## config.mk

```make
export PLATFORM = asap7
export DESIGN_NAME = vga_sync_receiver_flat
export DESIGN_NICKNAME = d
export VERILOG_FILES = /design/src/rtl/vga_sync_receiver_if.sv /design/src/rtl/vga_sync_receiver.sv /design/src/flat_wrapper.sv
export SDC_FILE = /design/constraint.sdc
export NUM_CORES = 1
export LEC_CHECK = 0
export ABC_AREA = 1
export ABC_CLOCK_PERIOD_IN_PS = 375
export BUFFER_PORTS_ARGS = -buffer_cell BUFx4_ASAP7_75t_R
export CAP_MARGIN = 20
export CELL_PAD_IN_SITES_DETAIL_PLACEMENT = 1
export CELL_PAD_IN_SITES_GLOBAL_PLACEMENT = 1
export CORE_UTILIZATION = 43
export CORNER = TC
export DETAILED_ROUTE_END_ITERATION = 6
export HOLD_SLACK_MARGIN = 12.0
export PLACE_DENSITY_LB_ADDON = 0.2
export SYNTH_ARGS = -nofsm -noshare
export SYNTH_HDL_FRONTEND = slang
export SYNTH_SLANG_ARGS = --single-unit
```

## constraint.sdc

```tcl
# times in ps, capacitances in fF
create_clock -name clk -period 375 [get_ports clk]
set_input_delay 18.75 -clock clk [delete_from_list [all_inputs] [get_ports clk]]
set_output_delay 18.75 -clock clk [all_outputs]
set_load 1 [all_outputs]
```

## src/rtl/vga_sync_receiver_if.sv

```systemverilog
// VGA timing bundle between a sync source (master) and the sync receiver (slave):
// the three timing strobes plus everything the receiver recovers from them.
interface vga_sync_receiver_if;
  logic        hsync_n;
  logic        vsync_n;
  logic        blank_n;
  logic        pixel_valid;
  logic [15:0] x;
  logic [15:0] y;
  logic        frame_start;
  logic [15:0] h_meas;
  logic [15:0] v_meas;
  logic        locked;
  logic        err;

  modport master (
    output hsync_n, vsync_n, blank_n,
    input  pixel_valid, x, y, frame_start, h_meas, v_meas, locked, err
  );

  modport slave (
    input  hsync_n, vsync_n, blank_n,
    output pixel_valid, x, y, frame_start, h_meas, v_meas, locked, err
  );
endinterface

```

## src/rtl/vga_sync_receiver.sv

```systemverilog
// Receiving end of the VGA timing interface: recovers active-pixel coordinates,
// measures line/frame geometry and tracks lock against the expected geometry.
module vga_sync_receiver #(
  parameter int H_TOTAL     = 800,
  parameter int V_TOTAL     = 525,
  parameter int H_ACTIVE    = 640,
  parameter int V_ACTIVE    = 480,
  parameter int LOCK_FRAMES = 2
) (
  input  logic                clk,
  input  logic                rst,
  vga_sync_receiver_if.slave  vif
);

  localparam logic [15:0] H_TOTAL_W  = 16'(H_TOTAL);
  localparam logic [15:0] V_TOTAL_W  = 16'(V_TOTAL);
  localparam logic [15:0] H_ACTIVE_W = 16'(H_ACTIVE);
  localparam logic [15:0] V_ACTIVE_W = 16'(V_ACTIVE);
  localparam logic [15:0] TIMEOUT_W  = 16'(2 * H_TOTAL - 1);
  localparam logic [3:0]  LOCK_W     = 4'(LOCK_FRAMES);

  typedef enum logic [1:0] {SEARCH, TRACK, LOCKED} state_t;

  function automatic logic [15:0] sat_inc(input logic [15:0] v);
    return (v == 16'hFFFF) ? v : v + 16'd1;
  endfunction

  state_t      state_q, state_d;
  logic [3:0]  good_frames_q, good_frames_d;
  logic        hs_prev_q, hs_prev_d, vs_prev_q, vs_prev_d;
  logic [15:0] h_cnt_q, h_cnt_d, line_cnt_q, line_cnt_d;
  logic [15:0] x_cnt_q, x_cnt_d, y_cnt_q, y_cnt_d;
  logic        lines_ok_q, lines_ok_d;
  logic        pixel_valid_q, pixel_valid_d, frame_start_q, frame_start_d;
  logic [15:0] x_q, x_d, y_q, y_d, h_meas_q, h_meas_d, v_meas_q, v_meas_d;
  logic        locked_q, locked_d, err_q, err_d;

  logic        hs_fall, vs_fall, line_good, line_bad, frame_good, timeout;
  logic [15:0] line_len, lines_now, act_now, x_base;
  logic        lines_ok_now;

  assign hs_fall = hs_prev_q & ~vif.hsync_n;
  assign vs_fall = vs_prev_q & ~vif.vsync_n;

  always_comb begin
    hs_prev_d     = vif.hsync_n;
    vs_prev_d     = vif.vsync_n;
    h_meas_d      = h_meas_q;
    v_meas_d      = v_meas_q;
    x_d           = x_q;
    y_d           = y_q;
    state_d       = state_q;
    good_frames_d = good_frames_q;
    err_d         = 1'b0;
    frame_start_d = vs_fall;
    pixel_valid_d = vif.blank_n;

    // A line is good with exactly H_TOTAL clocks and either no or a full row of pixels.
    line_len     = sat_inc(h_cnt_q);
    line_good    = (line_len == H_TOTAL_W) && ((x_cnt_q == 16'd0) || (x_cnt_q == H_ACTIVE_W));
    line_bad     = hs_fall && !line_good;
    lines_now    = hs_fall ? sat_inc(line_cnt_q) : line_cnt_q;
    act_now      = (hs_fall && (x_cnt_q != 16'd0)) ? sat_inc(y_cnt_q) : y_cnt_q;
    lines_ok_now = lines_ok_q && !line_bad;
    frame_good   = (lines_now == V_TOTAL_W) && (act_now == V_ACTIVE_W) && lines_ok_now;
    timeout      = !hs_fall && (h_cnt_q >= TIMEOUT_W);

    h_cnt_d    = hs_fall ? 16'd0 : sat_inc(h_cnt_q);
    line_cnt_d = vs_fall ? 16'd0 : lines_now;
    y_cnt_d    = vs_fall ? 16'd0 : act_now;
    lines_ok_d = vs_fall ? 1'b1 : lines_ok_now;
    if (hs_fall) h_meas_d = line_len;
    if (vs_fall) v_meas_d = lines_now;

    x_base  = hs_fall ? 16'd0 : x_cnt_q;
    x_cnt_d = x_base;
    if (vif.blank_n) begin
      x_d     = x_base;
      y_d     = y_cnt_q;
      x_cnt_d = sat_inc(x_base);
    end

    case (state_q)
      SEARCH: begin
        // The frame in progress when we start listening is partial, so it is skipped.
        if (vs_fall) begin
          state_d       = TRACK;
          good_frames_d = 4'd0;
        end
      end
      TRACK: begin
        if (vs_fall) begin
          if (frame_good) begin
            good_frames_d = good_frames_q + 4'd1;
            if (good_frames_q + 4'd1 >= LOCK_W) state_d = LOCKED;
          end else begin
            good_frames_d = 4'd0;
          end
        end
      end
      LOCKED: begin
        if (line_bad || (vs_fall && !frame_good)) begin
          err_d         = 1'b1;
          state_d       = TRACK;
          good_frames_d = 4'd0;
        end
      end
      default: state_d = SEARCH;
    endcase

    // Losing hsync altogether is a lost source, not a geometry error.
    if (timeout) begin
      state_d       = SEARCH;
      good_frames_d = 4'd0;
      err_d         = 1'b0;
    end
    locked_d = (state_d == LOCKED);
  end

  always_ff @(posedge clk) begin
    if (rst) begin
      state_q       <= SEARCH;
      good_frames_q <= 4'd0;
      hs_prev_q     <= 1'b1;
      vs_prev_q     <= 1'b1;
      h_cnt_q       <= 16'd0;
      line_cnt_q    <= 16'd0;
      x_cnt_q       <= 16'd0;
      y_cnt_q       <= 16'd0;
      lines_ok_q    <= 1'b1;
      pixel_valid_q <= 1'b0;
      frame_start_q <= 1'b0;
      x_q           <= 16'd0;
      y_q           <= 16'd0;
      h_meas_q      <= 16'd0;
      v_meas_q      <= 16'd0;
      locked_q      <= 1'b0;
      err_q         <= 1'b0;
    end else begin
      state_q       <= state_d;
      good_frames_q <= good_frames_d;
      hs_prev_q     <= hs_prev_d;
      vs_prev_q     <= vs_prev_d;
      h_cnt_q       <= h_cnt_d;
      line_cnt_q    <= line_cnt_d;
      x_cnt_q       <= x_cnt_d;
      y_cnt_q       <= y_cnt_d;
      lines_ok_q    <= lines_ok_d;
      pixel_valid_q <= pixel_valid_d;
      frame_start_q <= frame_start_d;
      x_q           <= x_d;
      y_q           <= y_d;
      h_meas_q      <= h_meas_d;
      v_meas_q      <= v_meas_d;
      locked_q      <= locked_d;
      err_q         <= err_d;
    end
  end

  assign vif.pixel_valid = pixel_valid_q;
  assign vif.x           = x_q;
  assign vif.y           = y_q;
  assign vif.frame_start = frame_start_q;
  assign vif.h_meas      = h_meas_q;
  assign vif.v_meas      = v_meas_q;
  assign vif.locked      = locked_q;
  assign vif.err         = err_q;

endmodule

```

## src/flat_wrapper.sv

```systemverilog
// flat-port wrapper written by rule: the top's interface ports become plain ports
module vga_sync_receiver_flat 
#(
  parameter int H_TOTAL     = 800,
  parameter int V_TOTAL     = 525,
  parameter int H_ACTIVE    = 640,
  parameter int V_ACTIVE    = 480,
  parameter int LOCK_FRAMES = 2
)
  (clk, rst, vif_hsync_n, vif_vsync_n, vif_blank_n, vif_pixel_valid, vif_x, vif_y, vif_frame_start, vif_h_meas, vif_v_meas, vif_locked, vif_err);
  vga_sync_receiver_if vif_i ();
  input  logic clk;
  input  logic rst;
  input wire logic [$bits(vif_i.hsync_n)-1:0] vif_hsync_n;
  input wire logic [$bits(vif_i.vsync_n)-1:0] vif_vsync_n;
  input wire logic [$bits(vif_i.blank_n)-1:0] vif_blank_n;
  output wire logic [$bits(vif_i.pixel_valid)-1:0] vif_pixel_valid;
  output wire logic [$bits(vif_i.x)-1:0] vif_x;
  output wire logic [$bits(vif_i.y)-1:0] vif_y;
  output wire logic [$bits(vif_i.frame_start)-1:0] vif_frame_start;
  output wire logic [$bits(vif_i.h_meas)-1:0] vif_h_meas;
  output wire logic [$bits(vif_i.v_meas)-1:0] vif_v_meas;
  output wire logic [$bits(vif_i.locked)-1:0] vif_locked;
  output wire logic [$bits(vif_i.err)-1:0] vif_err;
  assign vif_i.hsync_n = vif_hsync_n;
  assign vif_i.vsync_n = vif_vsync_n;
  assign vif_i.blank_n = vif_blank_n;
  assign vif_pixel_valid = vif_i.pixel_valid;
  assign vif_x = vif_i.x;
  assign vif_y = vif_i.y;
  assign vif_frame_start = vif_i.frame_start;
  assign vif_h_meas = vif_i.h_meas;
  assign vif_v_meas = vif_i.v_meas;
  assign vif_locked = vif_i.locked;
  assign vif_err = vif_i.err;
  vga_sync_receiver #(.H_TOTAL(H_TOTAL), .V_TOTAL(V_TOTAL), .H_ACTIVE(H_ACTIVE), .V_ACTIVE(V_ACTIVE), .LOCK_FRAMES(LOCK_FRAMES)) u_core (.clk(clk), .rst(rst), .vif(vif_i));
endmodule
```

==> results of run 1 <==
how the worst max path moves through the flow:
stage                     slack (ps)                                   end
final                            -52             u_core.vif.err$_SDFF_PP0_
after global routing             -64             u_core.vif.err$_SDFF_PP0_
after CTS                        -41             u_core.vif.err$_SDFF_PP0_
after detailed placement         -43  u_core.good_frames_q[3]$_SDFFE_PP0P_
after global placement           -37  u_core.good_frames_q[3]$_SDFFE_PP0P_
after floorplan                  -37  u_core.good_frames_q[3]$_SDFFE_PP0P_
metrics by stage:
step	hold slack, ps	util (%)	worst slack [ps]	cell area (um^2)
floorplan	29.42	-	-36.78	110.8
global placement	52.60	53.57	-37.25	136.4
detailed placement	53.09	53.57	-42.51	136.4
CTS	15.10	56.80	-41.30	144.6
global route	14.72	57.63	-63.71	146.7
finish	19.08	57.63	-51.62	146.7
registers in the layout, indices dropped and copies added, names as in the netlist:
name,count
u_core.h_cnt_q,16
u_core.line_cnt_q,16
u_core.vif.h_meas,16
u_core.vif.v_meas,16
u_core.vif.x,16
u_core.vif.y,16
u_core.x_cnt_q,16
u_core.y_cnt_q,16
u_core.good_frames_q,4
u_core.hs_prev_q,1
u_core.lines_ok_q,1
u_core.state_q,1
u_core.vif.err,1
u_core.vif.frame_start,1
u_core.vif.locked,1
u_core.vif.pixel_valid,1
u_core.vs_prev_q,1
what timing repair did:
item / in CTS / in global routing
pin swaps: 11 / 22
endpoints found under the setup margin: 10 / 23
gates resized for setup: 6 / 10
hold buffers: 12 / 0
setup buffers: 14 / 21
endpoints found under the hold margin: 42 / 0
power by group:
part | switching, W | internal [W]
logic | 0.0000540 | 0.0000474
clock network | 0.000196 | 0.000275
registers | 0.00000393 | 0.000452
total | 0.000253 | 0.000775
kinds of logic (layout without fill, tap and decap cells):
group	Yosys count	after routing	synth area share [%]
AND/OR/NAND/NOR	355	355	31.73
buffers and inverters	186	497	8.018
AO/OA/AOI/OAI	175	175	17.82
flip-flops	140	140	36.92
XOR/XNOR	38	38	5.512
area by class of cell:
type | count | area, um^2
fillers | 1896 | 107.9
multi-input cells | 568 | 61.66
flip-flops and latches | 140 | 40.82
repair buffers | 303 | 27.94
inverters | 162 | 7.086
clock buffers | 23 | 4.753
well taps | 118 | 3.441
clock inverters | 9 | 1.050
metal layers:
metal / vias to the layer above / global-route usage [%] / wire length, um
M3: 275 / 19.92 / 1267
M1: 3419 / - / -
M6: 2 / 0.05741 / 1
M5: 2 / 2.130 / 38
M2: 4601 / 22.76 / 1095
M4: 37 / 2.168 / 170
M7: - / 0.03490 / 1
worst min-delay path: stages:
cell	delay [ps]
BUFx2_ASAP7_75t_R	15
BUFx4_ASAP7_75t_R	25
BUFx2_ASAP7_75t_R	18
OR2x2_ASAP7_75t_R	21
BUFx2_ASAP7_75t_R	18
cells in the mapped netlist, drive strengths merged:
cell	n	area [um^2]
OR2	2	0.1750
OR3	15	1.312
BUF	24	1.779
XNOR2	5	0.8019
XOR2	33	5.293
AOI22	3	0.4374
NOR3	12	2.056
OAI22	7	1.021
OR4	2	0.2041
OA211	3	0.3499
AND3	23	2.027
INV	162	7.086
AO32	2	0.2333
OR5	3	0.3499
AND2	38	3.383
OA21	47	4.797
AND4	5	0.5103
AO21	27	2.362
AOI21	34	3.966
NOR2	134	12.07
AO22	24	3.149
NAND2	94	8.573
DFFHQN	140	40.82
OAI21	26	3.033
AOI211	2	0.3499
AND5	1	0.1166
NAND3	26	4.301
==> out/qor_table.md, run 1 <==
| Group | Item | Value |
|:---|:---|:---|
| route | Count of antenna-violating nets left after detailed routing | 0 |
| route | Final routed wirelength across all metal layers | 2.575 mm |
| sta | Peak clock frequency supported by timing | 2.344 GHz |
| final layout | Fraction of layout cells with a size suffix above 1 | 40.58% |
| cts | Clk buf depth | 2 |
| worst setup path | Worst setup EP type | flip-flop |
| min path | Tightest Hold Check Type | primary input to flip-flop |
| run | Count of maximum capacitance violations | 0 |
| worst setup path | Arrival time worst endpoint | 496 ps |
| final layout | Most common cell after layout, fill and taps aside | BUFx3_ASAP7_75t_R |
| synth | Fraction of the yosys area taken by sequential cells | 36.92% |
| min path | Startpoint of the tightest hold check path | vif_vsync_n |
| worst setup path | Worst path cell trace | NAND2x1, NOR2x1, AND2x2, AOI21x1, BUFx6f, NAND2x2, BUFx3, OAI21x1, NAND2x1, NOR2x1, NAND3x1, NOR2x1, AOI21x1, OAI21x1, BUFx3, NOR2x1 |
| floorplan | Number of placement rows | 59 |
| worst setup path | Critical register-to-register path endpoint | u_core.vif.err$_SDFF_PP0_ |
| cts | Post-CTS clock slew at the launch and capture registers of the worst setup and hold paths | 16 ps |
| place | Cells after DPL | 1,247 |
| min path | End point of the worst hold path | u_core.vs_prev_q$_SDFF_PP1_ |
| sta | Post-layout min period | 426.6 ps |
| grt | First-pass GRT wire length | 4.039 mm |
| sta | Worst clock skew | 6.182 ps |
| route | Wirelength per Cell | 1.946 um |
| sta | Transition time at the pin with the least slew margin | 127.6 ps |
| synth | Mean instance size in the synthesized netlist | 0.1237 um^2 |
| synth | Syn_nets | 899 |
| grt | Total congestion overflow after global routing | 0 |
| power | Total power after layout | 0.001029 W |
| worst setup path | Crit path depth | 16 |
| run status | Violated checks | setup timing |
| synth | Synth cell types | 34 |
| sta | Accumulated negative setup slack | -607.3 ps |
| power | Largest voltage drop on the vdd net | 3.075 mV |
| synth | Number of instances in the synthesized netlist | 894 |
| worst setup path | Worst-case reg-to-reg path depth | 16 |
| power | Leakage Power | 159.9 nW |
| floorplan | Die Y | 18.03 um |
| worst setup path | CP Launch Point | u_core.x_cnt_q[2]$_SDFF_PP0_ |
| sta | Final Worst Setup Slack | -51.62 ps |
| floorplan | Total die area | 325.2 um^2 |
| power | Power density relative to cell area | 7010 mW/mm^2 |
| place | Placed wire-length estimate after detailed placement | 1.865 mm |
| worst setup path | Delay of the slowest cell on the worst path | 65 ps |
| synth | Mapped Area | 110.6 um^2 |
| sta | Number of setup violations in the final report | 22 |
| route | DRC violations left | 0 |
| cts | Skew-Pair Late Insertion Delay | 85 ps |
| worst setup path | Top fanout value on the critical path | 8 |
| place | Number of input and output port buffers inserted | 72 |
| worst setup path | Critical Setup Path Class | flip-flop to flip-flop |
| route | DRC marker count from the first detailed-route iteration | 130 |
| cts | Clock root buffer | BUFx4_ASAP7_75t_R |
| worst setup path | Type of element launching the critical path | flip-flop |
| final layout | Post-layout nets | 1,197 |
| floorplan | Width of the chip | 18.03 um |
| place | Placer congestion estimate | 0.5657 |
| cts | Total CTS buffers | 17 |
| cts | CTS tree | done |
| run status | Run status | finished, violations left |
| worst setup path | Worst EP required | 444 ps |
| worst setup path | Family with the most delay on the worst path | simple AND/OR/NAND/NOR gates |
| floorplan | I/O pins | 73 |
| floorplan | Starting utilization of the core area | 43.42% |
| final layout | Commonest non-fill, non-tap cells in the layout | BUFx3_ASAP7_75t_R, INVx1_ASAP7_75t_R, DFFHQNx1_ASAP7_75t_R, NOR2x1_ASAP7_75t_R, NAND2x1_ASAP7_75t_R |
| sta | RSZ-0062 raised after global routing | true |
| worst setup path | Crit-path most repeated cell | NOR2x1_ASAP7_75t_R |
| sta | Final clock period utilization by the worst path | 113.8% |
| min path | Hold Path Cell Cnt | 5 |
| route | Via-per-instance ratio | 6.301 |
| floorplan | Core ar. | 254.6 um^2 |
| route | Detailed Routing Iterations Pass 1 | 4 |
| final layout | Count of antenna diodes in the layout | 0 |
| sta | Final Slew Violations | 0 |
| worst setup path | CP max stage cell | DFFHQNx1_ASAP7_75t_R |
| sta | Final hold vios | 0 |
| sta | Max-Slew Margin vs Limit | 60.13% |
| cts | H-tree lvl count | 4 |
| grt | Pin count of the biggest net entering global routing | 35 |
| final layout | Synthesis-to-finish area growth | 32.73% |
| grt | Vias in the first global route | 8,161 |
| synth | Synthesized flop and latch total | 140 |
| worst setup path | R2R setup slack | -52 ps |
| worst setup path | Startpoint of the worst-slack reg-to-reg timing path | u_core.x_cnt_q[2]$_SDFF_PP0_ |
| grt | Aggregate global-route resource usage | 9.675% |
| synth | Count of synthesis-stage warnings from yosys | 1 |
| final layout | Post-route insts no fill | 1,323 |
| worst setup path | Combined buffer and inverter count along the critical path | 3 |
| route | Total number of vias | 8,336 |
| cts | Number of sinks on the clock net | 140 |
Note: power is estimated with default switching activity, not from simulation.
==> run 2: changes to the inputs <==
--- a/config.mk
+++ b/config.mk
@@ -16,6 +16,7 @@
 export DETAILED_ROUTE_END_ITERATION = 6
 export HOLD_SLACK_MARGIN = 12.0
 export PLACE_DENSITY_LB_ADDON = 0.2
+export SKIP_LAST_GASP = 1
 export SYNTH_ARGS = -nofsm -noshare
 export SYNTH_HDL_FRONTEND = slang
 export SYNTH_SLANG_ARGS = --single-unit
==> out/qor_table.md, run 2 (synthesized netlist as in run 1, its figures left out) <==
| Group | Item | Value | Change |
|:---|:---|:---|:---|
| sta | Final clock period utilization by the worst path | 111.4% | was 113.8% |
| final layout | Commonest non-fill, non-tap cells in the layout | BUFx3_ASAP7_75t_R, INVx1_ASAP7_75t_R, DFFHQNx1_ASAP7_75t_R, NOR2x1_ASAP7_75t_R, NAND2x1_ASAP7_75t_R | unchanged |
| final layout | Area occupied by multi-input gates | 61.66 um^2 | unchanged |
| final layout | Fraction of layout cells with a size suffix above 1 | 40.48% | was 40.58% |
| place | Placer congestion estimate | 0.5657 | unchanged |
| sta | Fin Hold WS | 18.73 ps | was 19.08 ps |
| route | Count of antenna-violating nets left after detailed routing | 0 | unchanged |
| grt | Total congestion overflow after global routing | 0 | unchanged |
| route | DRC violations left | 0 | unchanged |
| final layout | Post-layout nets | 1,195 | was 1,197 |
| run status | Violated checks | setup timing | unchanged |
| floorplan | Starting utilization of the core area | 43.42% | unchanged |
| route | Detailed Routing Iterations Pass 1 | 3 | was 4 |
| run status | Run status | finished, violations left | unchanged |
| cts | Clk buf depth | 2 | unchanged |
| worst setup path | Worst setup EP type | flip-flop | unchanged |
| route | Total number of vias | 8,324 | was 8,336 |
| cts | Clock root buffer | BUFx4_ASAP7_75t_R | unchanged |
| route | WL M2 | 1.092 mm | was 1.095 mm |
| power | Reg power frac | 44.3% | about the same |
| power | Power density relative to cell area | 7021 mW/mm^2 | was 7010 mW/mm^2 |
| floorplan | Core ar. | 254.6 um^2 | unchanged |
| grt | Aggregate global-route resource usage | 9.673% | was 9.675% |
| worst setup path | Critical Setup Path Class | flip-flop to flip-flop | unchanged |
| route | Uppermost metal layer occupied by signal nets | M7 | unchanged |
| route | DRC marker count from the first detailed-route iteration | 117 | was 130 |
| route | M3 routed WL | 1.251 mm | was 1.267 mm |
| sta | Final hold vios | 0 | unchanged |
| sta | Worst clock skew | 6.175 ps | was 6.182 ps |
| cts | Post-CTS clock slew at the launch and capture registers of the worst setup and hold paths | 16 ps | about the same |
| grt | Vias in the first global route | 8,162 | was 8,161 |
| final layout | Synthesis-to-finish area growth | 32.52% | was 32.73% |
| place | Place WS | -42.51 ps | unchanged |
| sta | Final Worst Setup Slack | -42.66 ps | was -51.62 ps |
| cts | Skew-Pair Late Insertion Delay | 85 ps | about the same |
| sta | Final Slew Violations | 0 | unchanged |
| route | Wirelength per Cell | 1.936 um | was 1.946 um |
| power | Switching fraction of total power | 24.71% | was 24.64% |
| final layout | Most common cell after layout, fill and taps aside | BUFx3_ASAP7_75t_R | unchanged |
| route | Via-per-instance ratio | 6.301 | about the same |
| run | Count of maximum capacitance violations | 0 | unchanged |
| sta | Transition time at the pin with the least slew margin | 126.8 ps | was 127.6 ps |
| worst setup path | Arrival time worst endpoint | 487 ps | was 496 ps |
| floorplan | Width of the chip | 18.03 um | unchanged |
| power | Sw power | 0.0002542 W | was 0.0002535 W |
| floorplan | Number of placement rows | 59 | unchanged |
| cts | Number of sinks on the clock net | 140 | unchanged |
| route | M4 wire len | 170 um | unchanged |
| power | Logic pwr share | 9.8% | was 9.9% |
| sta | RSZ-0062 raised after global routing | true | unchanged |
| place | Number of input and output port buffers inserted | 72 | unchanged |
| sta | Post-layout min period | 417.7 ps | was 426.6 ps |
| power | Leakage Power | 159.6 nW | was 159.9 nW |
| floorplan | I/O pins | 73 | unchanged |
| sta | Peak clock frequency supported by timing | 2.394 GHz | was 2.344 GHz |
| floorplan | Total die area | 325.2 um^2 | unchanged |
| worst setup path | Type of element launching the critical path | flip-flop | unchanged |
| sta | Max-Slew Margin vs Limit | 60.39% | was 60.13% |
| power | Largest voltage drop on the vdd net | 3.077 mV | was 3.075 mV |
| grt | First-pass GRT wire length | 4.038 mm | was 4.039 mm |
| cts | H-tree lvl count | 4 | unchanged |
| power | Fraction of power consumed by the clock network | 45.9% | was 45.8% |
| worst setup path | Top fanout value on the critical path | 8 | unchanged |
| place | Placed wire-length estimate after detailed placement | 1.865 mm | unchanged |
| floorplan | Die Y | 18.03 um | unchanged |
| final layout | Fill cells | 1,894 | was 1,896 |
| grt | Pin count of the biggest net entering global routing | 35 | unchanged |
| min path | Tightest Hold Check Type | primary input to flip-flop | unchanged |
| route | Final routed wirelength across all metal layers | 2.558 mm | was 2.575 mm |
| worst setup path | Worst EP required | 444 ps | about the same |
| final layout | Register cell area after layout | 40.82 um^2 | unchanged |
| sta | Number of setup violations in the final report | 22 | unchanged |
| power | Power Internal | 0.0007744 W | was 0.0007750 W |
| final layout | Count of antenna diodes in the layout | 0 | unchanged |
| cts | Total CTS buffers | 17 | unchanged |
| cts | CTS tree | done | unchanged |
[run 2: cell count changes in the layout (fill, tap and decap cells not counted), sizes merged]
cell  before  now
BUF      326  324
[run 2: final timing paths]
| kind | cells past startpoint | slack (ps) | start | end |
|---|---|---|---|---|
| setup / recovery | 16 | -43 | u_core.x_cnt_q[2]$_SDFF_PP0_ | u_core.vif.err$_SDFF_PP0_ |
| hold / removal | 5 | 19 | vif_vsync_n | u_core.vs_prev_q$_SDFF_PP1_ |
| setup reg to reg | 16 | -43 | u_core.x_cnt_q[2]$_SDFF_PP0_ | u_core.vif.err$_SDFF_PP0_ |
| hold reg to reg | 1 | 53 | u_core.vif.v_meas[11]$_SDFFE_PP0P_ | u_core.vif.v_meas[11]$_SDFFE_PP0P_ |
[run 2: what timing repair did]
item | 4_1_cts | 5_1_grt
hold endpoints to repair | 42 | 0
hold buffers | 12 | 0
setup endpoints to repair | 10 | 23
pin swaps | 10 | 23
setup buffers | 14 | 19
gates resized for setup | 5 | 9
[run 2: final cells by class]
cell class	instances	area share [%]
multi-input cells	568	42.08
clock buffers	23	3.244
repair buffers	301	18.91
well taps	118	2.348
clock inverters	9	0.7165
inverters	162	4.836
flip-flops and latches	140	27.86
[run 2: metrics by stage]
step / TNS (ps) / utilization (%) / std cells / total power [W] / area, um^2
floorplan: -239.3 / - / 894 / 0.0005330 / 110.8
global placement: -212.2 / 53.57 / 1247 / 0.0005634 / 136.4
detailed placement: -244.3 / 53.57 / 1247 / 0.0005643 / 136.4
CTS: -441.1 / 56.78 / 1304 / 0.001031 / 144.6
global route: -804.7 / 57.54 / 1321 / 0.001052 / 146.5
finish: -497.2 / 57.54 / 1321 / 0.001029 / 146.5
[run 2: power groups by stage]
stage	combinational [W]	clock [W]	sequential (W)
after detailed placement	0.0000933	0	0.000471
after global placement	0.0000926	0	0.000471
after global routing	0.000106	0.000490	0.000456
after CTS	0.0000983	0.000476	0.000457
final	0.000101	0.000472	0.000456
after floorplan	0.0000620	0	0.000471
[run 2: layer usage]
metal / vias up / track usage (%)
M4: 41 / 2.168
M3: 259 / 19.91
M1: 3415 / -
M5: 2 / 2.130
M6: 2 / 0.05741
M7: - / 0.03490
M2: 4605 / 22.76
[run 2: worst max-delay path, stage by stage, from the launching register on]
cell and delay (ps):
DFFHQNx1_ASAP7_75t_R 65, NAND2x1_ASAP7_75t_R 16, NOR2x1_ASAP7_75t_R 17, AND2x2_ASAP7_75t_R 26
AOI21x1_ASAP7_75t_R 12, BUFx6f_ASAP7_75t_R 25, NAND2x2_ASAP7_75t_R 24, BUFx3_ASAP7_75t_R 28
OAI21x1_ASAP7_75t_R 13, NAND2x1_ASAP7_75t_R 23, NOR2x1_ASAP7_75t_R 19, NAND3x1_ASAP7_75t_R 21
NOR2x1_ASAP7_75t_R 19, AOI21x1_ASAP7_75t_R 19, OAI21x1_ASAP7_75t_R 32, BUFx3_ASAP7_75t_R 31
NOR2x1_ASAP7_75t_R 9
==> run 3: changes to the inputs <==
--- a/config.mk
+++ b/config.mk
@@ -9,9 +9,7 @@
 export ABC_CLOCK_PERIOD_IN_PS = 375
 export BUFFER_PORTS_ARGS = -buffer_cell BUFx4_ASAP7_75t_R
 export CAP_MARGIN = 20
-export CELL_PAD_IN_SITES_DETAIL_PLACEMENT = 1
-export CELL_PAD_IN_SITES_GLOBAL_PLACEMENT = 1
-export CORE_UTILIZATION = 43
+export CORE_UTILIZATION = 54
 export CORNER = TC
 export DETAILED_ROUTE_END_ITERATION = 6
 export HOLD_SLACK_MARGIN = 12.0
==> out/qor_table.md, run 3 (synthesized netlist as in run 1, its figures left out) <==
| Group | Item | Value | Change |
|:---|:---|:---|:---|
| route | DRC violations left | 0 | unchanged |
| route | Final routed wirelength across all metal layers | 2.168 mm | was 2.558 mm |
| power | Logic pwr share | 9.7% | was 9.8% |
| run status | Run status | finished, violations left | unchanged |
| run status | Violated checks | setup timing | unchanged |
| cts | Total CTS buffers | 17 | unchanged |
| power | Sw power | 0.0002477 W | was 0.0002542 W |
| final layout | Post-route cell area | 145.9 um^2 | was 146.5 um^2 |
| place | Placer congestion estimate | 0.5539 | was 0.5657 |
| floorplan | Number of placement rows | 52 | was 59 |
| floorplan | I/O pins | 73 | unchanged |
| sta | Post-layout min period | 407.6 ps | was 417.7 ps |
| cts | Number of sinks on the clock net | 140 | unchanged |
| final layout | Post-route core utilization | 72.90% | was 57.54% |
| cts | Skew-Pair Late Insertion Delay | 86 ps | was 85 ps |
| worst setup path | Top fanout value on the critical path | 7 | was 8 |
| worst setup path | Worst EP required | 443 ps | was 444 ps |
| grt | GR Layer Usage M2 | 24.58% | was 22.76% |
| power | Reg power frac | 44.8% | was 44.3% |
| worst setup path | Type of element launching the critical path | flip-flop | unchanged |
| route | Detailed Routing Iterations Pass 1 | 4 | was 3 |
| cts | H-tree lvl count | 4 | unchanged |
| cts | CTS tree | done | unchanged |
| sta | RSZ-0062 raised after global routing | true | unchanged |
| cts | Post-CTS clock slew at the launch and capture registers of the worst setup and hold paths | 16 ps | about the same |
| min path | Startpoint of the tightest hold check path | vif_vsync_n | unchanged |
| min path | Tightest Hold Check Type | primary input to flip-flop | unchanged |
| grt | Vias in the first global route | 7,668 | was 8,162 |
| worst setup path | CP Launch Point | u_core.x_cnt_q[4]$_SDFF_PP0_ | was u_core.x_cnt_q[2]$_SDFF_PP0_ |
| route | Total number of vias | 8,081 | was 8,324 |
| final layout | Count of antenna diodes in the layout | 0 | unchanged |
| floorplan | Core ar. | 200.2 um^2 | was 254.6 um^2 |
| grt | Layer carrying the most global-route usage | M2 | unchanged |
| power | Power Internal | 0.0007705 W | was 0.0007744 W |
| floorplan | Starting utilization of the core area | 55.24% | was 43.42% |
| sta | Peak clock frequency supported by timing | 2.453 GHz | was 2.394 GHz |
| route | WL M2 | 899 um | was 1.092 mm |
| floorplan | Die Y | 16.31 um | was 18.03 um |
| final layout | Commonest non-fill, non-tap cells in the layout | BUFx3_ASAP7_75t_R, INVx1_ASAP7_75t_R, DFFHQNx1_ASAP7_75t_R, NOR2x1_ASAP7_75t_R, NAND2x1_ASAP7_75t_R | unchanged |
| grt | First-pass GRT wire length | 3.556 mm | was 4.038 mm |
| power | Fraction of power consumed by the clock network | 45.4% | was 45.9% |
| floorplan | Total die area | 266.0 um^2 | was 325.2 um^2 |
| sta | Final Slew Violations | 0 | unchanged |
| cts | Clock root buffer | BUFx4_ASAP7_75t_R | unchanged |
| sta | Number of setup violations in the final report | 13 | was 22 |
| final layout | Fill cells | 1,008 | was 1,894 |
| grt | Aggregate global-route resource usage | 10.34% | was 9.673% |
| place | Cells after DPL | 1,224 | was 1,247 |
| floorplan | Width of the chip | 16.31 um | was 18.03 um |
| power | Switching fraction of total power | 24.32% | was 24.71% |
| cts | Clk buf depth | 2 | unchanged |
| sta | Fin Hold WS | 19.39 ps | was 18.73 ps |
| final layout | Synthesis-to-finish area growth | 31.98% | was 32.52% |
| power | Power density relative to cell area | 6979 mW/mm^2 | was 7021 mW/mm^2 |
| sta | Final hold vios | 0 | unchanged |
| worst setup path | Arrival time worst endpoint | 475 ps | was 487 ps |
| worst setup path | Startpoint of the worst-slack reg-to-reg timing path | u_core.x_cnt_q[4]$_SDFF_PP0_ | was u_core.x_cnt_q[2]$_SDFF_PP0_ |
| worst setup path | Critical Setup Path Class | flip-flop to flip-flop | unchanged |
| sta | Max-Slew Margin vs Limit | 63.94% | was 60.39% |
| route | Via-per-instance ratio | 6.197 | was 6.301 |
| grt | Total congestion overflow after global routing | 0 | unchanged |
| route | Count of antenna-violating nets left after detailed routing | 0 | unchanged |
| place | Placed cell area | 135.3 um^2 | was 136.4 um^2 |
| final layout | Post-layout nets | 1,192 | was 1,195 |
| sta | Final Worst Setup Slack | -32.64 ps | was -42.66 ps |
| final layout | Most common cell after layout, fill and taps aside | BUFx3_ASAP7_75t_R | unchanged |
| place | Placed wire-length estimate after detailed placement | 1.608 mm | was 1.865 mm |
| grt | M3 Resource Use GR | 20.38% | was 19.91% |
| route | M3 routed WL | 1.038 mm | was 1.251 mm |
| route | Wirelength per Cell | 1.663 um | was 1.936 um |
| place | Number of input and output port buffers inserted | 72 | unchanged |
| power | Leakage Power | 158.5 nW | was 159.6 nW |
| final layout | Fraction of layout cells with a size suffix above 1 | 40.75% | was 40.48% |
| sta | Final clock period utilization by the worst path | 108.7% | was 111.4% |
| worst setup path | Worst setup EP type | flip-flop | unchanged |
| route | M4 wire len | 185 um | was 170 um |
| route | DRC marker count from the first detailed-route iteration | 96 | was 117 |
| sta | Transition time at the pin with the least slew margin | 115.4 ps | was 126.8 ps |
| grt | GRT M4 Usage | 2.861% | was 2.168% |
| grt | Pin count of the biggest net entering global routing | 32 | was 35 |
| run | Count of maximum capacitance violations | 0 | unchanged |
| final layout | Post-route insts no fill | 1,304 | was 1,321 |
| power | Largest voltage drop on the vdd net | 3.089 mV | was 3.077 mV |
| sta | Worst clock skew | 6.138 ps | was 6.175 ps |
| sta | Accumulated negative setup slack | -213.2 ps | was -497.2 ps |
[run 3: changes by cell type in the layout (fill, tap and decap cells not counted), sizes merged]
cell	before	now
INV	170	172
CKINVDC	1	0
BUF	324	320
[run 3: worst max-delay path, cell delays in order, from the launching register on]
cell	delay, ps
DFFHQNx1_ASAP7_75t_R	56
NAND2x1_ASAP7_75t_R	21
NOR2x1_ASAP7_75t_R	19
NAND2x1_ASAP7_75t_R	19
INVx1_ASAP7_75t_R	12
AOI21x1_ASAP7_75t_R	23
BUFx6f_ASAP7_75t_R	33
NAND3x1_ASAP7_75t_R	13
XOR2x2_ASAP7_75t_R	39
NAND2x2_ASAP7_75t_R	14
NOR2x1_ASAP7_75t_R	16
NAND3x1_ASAP7_75t_R	12
NOR2x1_ASAP7_75t_R	17
AOI21x1_ASAP7_75t_R	15
OAI21x1_ASAP7_75t_R	43
NAND3x1_ASAP7_75t_R	19
AOI21x1_ASAP7_75t_R	15
[run 3: per-stage QoR]
stage,total power (W),setup WS (ps)
2_1_floorplan,0.0005330,-36.78
3_3_place_gp,0.0005610,-28.42
3_5_place_dp,0.0005614,-39.72
4_1_cts,0.001020,-27.59
5_1_grt,0.001043,-50.46
6_report,0.001018,-32.64
[run 3: final timing paths]
check / endpoint / slack (ps) / depth (start not counted)
worst max-delay path: u_core.good_frames_q[3]$_SDFFE_PP0P_ / -33 / 16
worst min-delay path: u_core.vs_prev_q$_SDFF_PP1_ / 19 / 5
worst max register to register: u_core.good_frames_q[3]$_SDFFE_PP0P_ / -33 / 16
worst min register to register: u_core.vif.v_meas[6]$_SDFFE_PP0P_ / 53 / 1
[run 3: power by group through the flow]
stage               registers (W)  clock network [W]   logic, W
floorplan                0.000471                  0  0.0000620
global placement         0.000471                  0  0.0000902
detailed placement       0.000471                  0  0.0000904
CTS                      0.000457           0.000465  0.0000975
global route             0.000456           0.000483   0.000104
finish                   0.000457           0.000463  0.0000992
[run 3: repair_timing]
item	CTS	global route
hold buffers	29	0
pin swaps	28	4
setup buffers	11	8
gates resized for setup	12	3
endpoints found under the setup margin	16	21
endpoints found under the hold margin	43	0
[run 3: cell type report]
type	count	area, um^2	share of cell area, %
clock buffer	22	4.636	3.177
clock inverter	10	0.9040	0.6195
inverter	162	7.100	4.866
multi-input combinational	568	62.14	42.59
sequential	140	40.82	27.98
tap	104	3.033	2.078
timing repair buffer	298	27.28	18.70
[run 3: layer usage]
metal	vias up	share of wire (%)
M7	-	0
M6	0	0
M5	0	2.0
M4	50	8.5
M3	337	48
M2	4289	41
M1	3405	-
